==> config.mk <==
export PLATFORM = asap7
export DESIGN_NAME = edge_bram_arbiter
export DESIGN_NICKNAME = d
export VERILOG_FILES = /design/src/rtl/edge_bram_pkg.sv /design/src/rtl/edge_bram_arbiter_rd_tag_pipe.sv /design/src/rtl/edge_bram_arbiter.sv
export SDC_FILE = /design/constraint.sdc
export NUM_CORES = 1
export LEC_CHECK = 0
export BUFFER_PORTS_ARGS = -buffer_cell BUFx2_ASAP7_75t_R
export CORE_ASPECT_RATIO = 1.1
export CORE_MARGIN = 1
export CORE_UTILIZATION = 45
export CORNER = WC
export CTS_CLUSTER_DIAMETER = 50
export DETAILED_ROUTE_END_ITERATION = 10
export PLACE_DENSITY = 0.79
export REMOVE_ABC_BUFFERS = 1
export SYNTH_ARGS = -nofsm -noshare
export SYNTH_HDL_FRONTEND = slang
export SYNTH_SLANG_ARGS = --single-unit
export TNS_END_PERCENT = 50
==> constraint.sdc <==
# times in ps, capacitances in fF
create_clock -name clk -period 780 [get_ports clk]
set_input_delay 39 -clock clk [delete_from_list [all_inputs] [get_ports clk]]
set_output_delay 39 -clock clk [all_outputs]
set_load 1 [all_outputs]
==> src/rtl/edge_bram_pkg.sv <==
// Shared definitions for the edge/bin BRAM arbiter and its requesters.
// Frame geometry, requester indices and the read-tag carried alongside BRAM reads.
package edge_bram_pkg;

    localparam int ADDR_W     = 19;
    localparam int DATA_W     = 3;
    localparam int WIDTH      = 640;
    localparam int HEIGHT     = 480;
    localparam int MAX_ADDR   = WIDTH * HEIGHT - 1;
    localparam int RD_LATENCY = 2;
    localparam int STARVE_MAX = 15;

    localparam logic [1:0] REQ_EDGE    = 2'd0;
    localparam logic [1:0] REQ_CONTOUR = 2'd1;
    localparam logic [1:0] REQ_DISPLAY = 2'd2;

    // Why a cycle's grant was issued; SRC_NONE means the BRAM port idles.
    typedef enum logic [1:0] {
        SRC_NONE,
        SRC_RR,
        SRC_DISPLAY,
        SRC_OVERRIDE
    } grant_src_e;

    typedef struct packed {
        logic       valid;
        logic [1:0] idx;
        logic       oob;
    } rd_tag_t;

    function automatic logic [2:0] req_onehot(input logic [1:0] idx);
        return 3'b001 << idx;
    endfunction

endpackage

==> src/rtl/edge_bram_arbiter_rd_tag_pipe.sv <==
// Shift register of read tags that tracks each granted read through the BRAM latency.
// Asynchronous clear discards every in-flight read.
module rd_tag_pipe
    import edge_bram_pkg::*;
#(
    parameter int DEPTH = 3
) (
    input  logic    clk,
    input  logic    reset,
    input  rd_tag_t in_tag,
    output rd_tag_t out_tag
);

    rd_tag_t stage [DEPTH];

    always_ff @(posedge clk or posedge reset) begin
        if (reset) begin
            for (int i = 0; i < DEPTH; i++) begin
                stage[i] <= '0;
            end
        end else begin
            stage[0] <= in_tag;
            for (int i = 1; i < DEPTH; i++) begin
                stage[i] <= stage[i-1];
            end
        end
    end

    assign out_tag = stage[DEPTH-1];

endmodule

==> src/rtl/edge_bram_arbiter.sv <==
// Arbitrates the single-port edge/bin BRAM between edge detector, contour tracer and display.
// Display has priority, bounded by a starvation counter; edge and contour alternate.
module edge_bram_arbiter
    import edge_bram_pkg::*;
#(
    parameter int ADDR_W     = edge_bram_pkg::ADDR_W,
    parameter int DATA_W     = edge_bram_pkg::DATA_W,
    parameter int RD_LATENCY = edge_bram_pkg::RD_LATENCY,
    parameter int MAX_ADDR   = edge_bram_pkg::MAX_ADDR,
    parameter int STARVE_MAX = edge_bram_pkg::STARVE_MAX
) (
    input  logic              clk,
    input  logic              reset,
    input  logic [2:0]        req,
    input  logic [2:0]        we,
    input  logic [ADDR_W-1:0] addr0,
    input  logic [ADDR_W-1:0] addr1,
    input  logic [ADDR_W-1:0] addr2,
    input  logic [DATA_W-1:0] wdata0,
    input  logic [DATA_W-1:0] wdata1,
    input  logic [DATA_W-1:0] wdata2,
    output logic [2:0]        gnt,
    output logic [2:0]        rvalid,
    output logic [DATA_W-1:0] rdata,
    output logic              addr_err,
    output logic [ADDR_W-1:0] bram_addr,
    output logic [DATA_W-1:0] bram_din,
    output logic              bram_we,
    input  logic [DATA_W-1:0] bram_dout
);

    localparam int SW = $clog2(STARVE_MAX + 1);

    logic              rr_ptr;
    logic [SW-1:0]     starve_cnt;
    logic              any_low;
    logic [1:0]        rr_win;
    grant_src_e        grant_src;
    logic              granted;
    logic [1:0]        sel;
    logic [ADDR_W-1:0] sel_addr;
    logic [DATA_W-1:0] sel_wdata;
    logic              sel_we;
    logic              sel_oob;
    rd_tag_t           push_tag;
    rd_tag_t           exit_tag;

    assign any_low = req[REQ_EDGE] | req[REQ_CONTOUR];

    always_comb begin
        rr_win = REQ_EDGE;
        if (rr_ptr == 1'b0) begin
            rr_win = req[REQ_EDGE] ? REQ_EDGE : REQ_CONTOUR;
        end else begin
            rr_win = req[REQ_CONTOUR] ? REQ_CONTOUR : REQ_EDGE;
        end
    end

    // Grants are suppressed while reset is high so no access can be issued during reset.
    always_comb begin
        grant_src = SRC_NONE;
        if (reset) begin
            grant_src = SRC_NONE;
        end else if (any_low && starve_cnt == SW'(STARVE_MAX)) begin
            grant_src = SRC_OVERRIDE;
        end else if (req[REQ_DISPLAY]) begin
            grant_src = SRC_DISPLAY;
        end else if (any_low) begin
            grant_src = SRC_RR;
        end
    end

    always_comb begin
        sel = REQ_EDGE;
        case (grant_src)
            SRC_OVERRIDE, SRC_RR: sel = rr_win;
            SRC_DISPLAY:          sel = REQ_DISPLAY;
            default:              sel = REQ_EDGE;
        endcase
    end

    assign granted = (grant_src != SRC_NONE);
    assign gnt     = granted ? req_onehot(sel) : 3'b000;

    always_comb begin
        sel_addr  = addr0;
        sel_wdata = wdata0;
        sel_we    = we[0];
        case (sel)
            REQ_CONTOUR: begin
                sel_addr  = addr1;
                sel_wdata = wdata1;
                sel_we    = we[1];
            end
            REQ_DISPLAY: begin
                sel_addr  = addr2;
                sel_wdata = wdata2;
                sel_we    = we[2];
            end
            default: begin
                sel_addr  = addr0;
                sel_wdata = wdata0;
                sel_we    = we[0];
            end
        endcase
    end

    // Underflowed addresses (addr-1, addr-640) wrap high and land here as out of range.
    assign sel_oob = (sel_addr > ADDR_W'(MAX_ADDR));

    always_ff @(posedge clk or posedge reset) begin
        if (reset) begin
            rr_ptr     <= 1'b0;
            starve_cnt <= '0;
        end else begin
            if (granted && sel != REQ_DISPLAY) begin
                rr_ptr <= (sel == REQ_EDGE);
            end
            if (!any_low || (granted && sel != REQ_DISPLAY)) begin
                starve_cnt <= '0;
            end else if (gnt[REQ_DISPLAY] && starve_cnt != SW'(STARVE_MAX)) begin
                starve_cnt <= starve_cnt + 1'b1;
            end
        end
    end

    always_ff @(posedge clk or posedge reset) begin
        if (reset) begin
            bram_addr <= '0;
            bram_din  <= '0;
            bram_we   <= 1'b0;
            addr_err  <= 1'b0;
        end else begin
            bram_we <= granted & sel_we & ~sel_oob;
            if (granted) begin
                bram_addr <= sel_addr;
                bram_din  <= sel_wdata;
            end
            if (granted && sel_oob) begin
                addr_err <= 1'b1;
            end
        end
    end

    always_comb begin
        push_tag       = '0;
        push_tag.valid = granted & ~sel_we;
        push_tag.idx   = sel;
        push_tag.oob   = sel_oob;
    end

    rd_tag_pipe #(
        .DEPTH (1 + RD_LATENCY)
    ) u_rd_tag_pipe (
        .clk     (clk),
        .reset   (reset),
        .in_tag  (push_tag),
        .out_tag (exit_tag)
    );

    assign rvalid = exit_tag.valid ? req_onehot(exit_tag.idx) : 3'b000;
    assign rdata  = (exit_tag.valid && !exit_tag.oob) ? bram_dout : '0;

endmodule

==> impl_metrics.toml <==
[pwr]
leakagePower_uw = 0.3902
pwr-share-comb_pct = 32.5
p_sw_uw = 34.47
fin_total_pwr_uw = 109.5
p_sw_share_pct = 31.48
seq_power_share_pct = 44.9
intPower_uw = 74.63
ir_worst_vdd_v = 0.0007632
p_clk_share_pct = 22.6
p_per_area_mw_per_mm2 = 2510

[setup_path]
slowest_stage = "DFFASRHQNx1"
crit_fanout = 19
start_kind = "flip-flop"
cp.buffers_inverters = 0
worstPathRequired_ps = 833
critical_path.cell_chain = "OR4x1 > AOI21x1 > AND2x2 > AO222x2 > AO21x1 > AO221x1"
critical_path.top_delay_family = "compound AO/OA/AOI/OAI gates"
critPathKind = "reg2reg"
cpPeakStageDelay_ps = 127
arrival_ps = 582
cp-end-kind = "flip-flop"

[die]
coreArea_um2 = 68.58
row_count = 32
design.die.area_um2 = 108.1
ios = 110
fp.dieW_um = 10.00
die_y_um = 10.80
start_util_pct = 46.24

[drt]
wl_m3_um = 312
drc = 0
drt-initial-drc-count = 57
first_pass_iters = 4
viasPerCell = 6.159
wl_m4_um = 118
antenna_left = 0
wl_per_cell_um = 1.656
routedLengthm2_um = 238
vias = 2667
wirelength_um = 717

[finish]
layout-drive-gt1-share_pct = 50.14
fin_area_um2 = 43.62
syn_to_final_growth_pct = 37.56
final_cell_mix = "BUFx2, INVx1, DFFASRHQNx1, TIEHIx1, OA21x2"
layout.nets = 445
final_common_cell = "BUFx2"
antennaDiodeCount = 0

[synth]
synth_seq_area_share_pct = 49.01
synth_xor_area_share_pct = 0
synthDistinctLibCells = 23
synthAdderAreaFrac_pct = 0
syn_inst = 216
synth_comb_area_leader = "compound AO/OA/AOI/OAI gates"
yosys_warnings = 1
netlist_area_um2 = 31.71
syn_area_per_cell_um2 = 0.1468
yosys.area_share.simple_pct = 13.24
synth_compound_area_share_pct = 28.60
ys_ff_latch = 41

[timing]
setup_tns_ps = 0
hold_viol_final = 0
tightest_slew_ps = 250.9
worst_slack_ps = 250.8
drv_slew = 0
slew_headroom_pct = 21.60
period_minus_slack_ps = 529.2
setup_viol = 0
achievable-frequency_mhz = 1889
period_share_pct = 67.85
skew_ps = 8.619
hold_slack_ps = 19.04
rsz0062_at_grt = "false"

[hold_path]
hold_path.class = "in2reg"

[clock_tree]
postCtsHoldBufs = 5
numClockSinks = 41
tritoncts = "built"
cts_root_buf = "BUFx2"
htree_levels = 2
clockBufferDepth = 2
cts_setup_buffers = 0
cts_buffers = 5
cts.reportedPaths.clkPinSlew_ps = 54
clkLatencyLatePin_ps = 80
cts.repair.resized = 0

[placement]
dp_hpwl_um = 571.5
dp_slack_ps = 260.9
placed_area_um2 = 42.43
gp_congestion = 0.5438
numPortBuffers = 109

[grt]
grt_pass1_vias = 2582
overflow = 0
grt_max_degree = 38
grt_pass1_wl_um = 1155
grt_use_total_pct = 8.457

[outcome]
status = "finished, final reports clean"

[run]
drv_cap = 0
Yosys cell counts:
cell / count / area, µm²
INVx2: 1 / 0.05832
AND2x4: 2 / 0.2916
AND2x2: 4 / 0.3499
BUFx3: 4 / 0.3499
OR5x1: 1 / 0.1166
BUFx2: 9 / 0.6561
AOI22x1: 1 / 0.1458
AO21x1: 15 / 1.312
OA21x2: 26 / 2.654
TIEHIx1: 1 / 0.04374
DFFASRHQNx1: 41 / 15.54
AOI211x1: 2 / 0.3499
AO221x1: 1 / 0.1458
AO222x2: 17 / 2.974
AND3x1: 9 / 0.7873
OR2x2: 2 / 0.1750
OR4x1: 2 / 0.2041
NAND2x1: 23 / 2.012
INVx1: 41 / 1.793
OAI22x1: 1 / 0.1458
NOR2x1: 3 / 0.2624
AOI21x1: 4 / 0.4666
AO33x2: 6 / 0.8748
cell families after synthesis:
kind of cell           Yosys count
flip-flops                      41
buffers and inverters           55
AND/OR/NAND/NOR                 46
other                            1
AO/OA/AOI/OAI                   73
final timing paths:
check	slack, ps	endpoint	start	cells after the start
min in group asynchronous	31	starve_cnt[0]	reset	4
max	251	addr_err	starve_cnt[0]	6
min	19	u_rd_tag_pipe.stage[11]	we[1]	4
max reg2reg	251	addr_err	starve_cnt[0]	6
min reg2reg	61	u_rd_tag_pipe.stage[7]	u_rd_tag_pipe.stage[11]	1
max in group asynchronous	567	u_rd_tag_pipe.stage[4]	reset	5
worst min-delay path: stages:
cell     delay [ps]
BUFx2            19
AO222x2          34
BUFx2            26
NOR2x1           12
power groups by stage:
stage | registers (µW) | logic (µW) | clock network, µW
after floorplan | 49.9 | 22.7 | 0
after global placement | 50.3 | 34.7 | 0
after detailed placement | 50.4 | 35.1 | 0
after CTS | 49.2 | 35.6 | 25.3
after global routing | 49.6 | 37.7 | 26.5
final | 49.2 | 35.6 | 24.8
layer usage:
| layer | vias up | GRT usage, % | part of all wire (%) |
|---|---|---|---|
| M7 | - | 0 | 0 |
| M6 | 0 | 0 | 0 |
| M5 | 0 | 3.953 | 6.6 |
| M4 | 49 | 4.551 | 16 |
| M3 | 231 | 15.24 | 44 |
| M2 | 1369 | 18.18 | 33 |
| M1 | 1018 | - | - |
per-stage QoR:
stage | utilization [%] | instances
after detailed placement | 61.86 | 418
after global routing | 63.61 | 433
final | 63.61 | 433
after CTS | 63.39 | 431
after global placement | 61.86 | 418
after floorplan | - | 243
final cells by class:
| class | instances | area [µm²] |
|---|---|---|
| multi-input combinational | 119 | 13.28 |
| clock buffer | 7 | 0.6124 |
| tap | 64 | 1.866 |
| clock inverter | 1 | 0.07290 |
| fill | 396 | 24.96 |
| inverter | 42 | 1.852 |
| timing repair buffer | 118 | 8.602 |
| sequential | 41 | 15.54 |
| tie | 41 | 1.793 |
flip-flops by register name, summed over array words and instances (netlist names):
name	cells
starve_cnt	4
rr_ptr	1
bram_din	3
u_rd_tag_pipe.out_tag	4
bram_addr	19
addr_err	1
u_rd_tag_pipe.stage	8
bram_we	1
(Power assumes the default switching activity.)
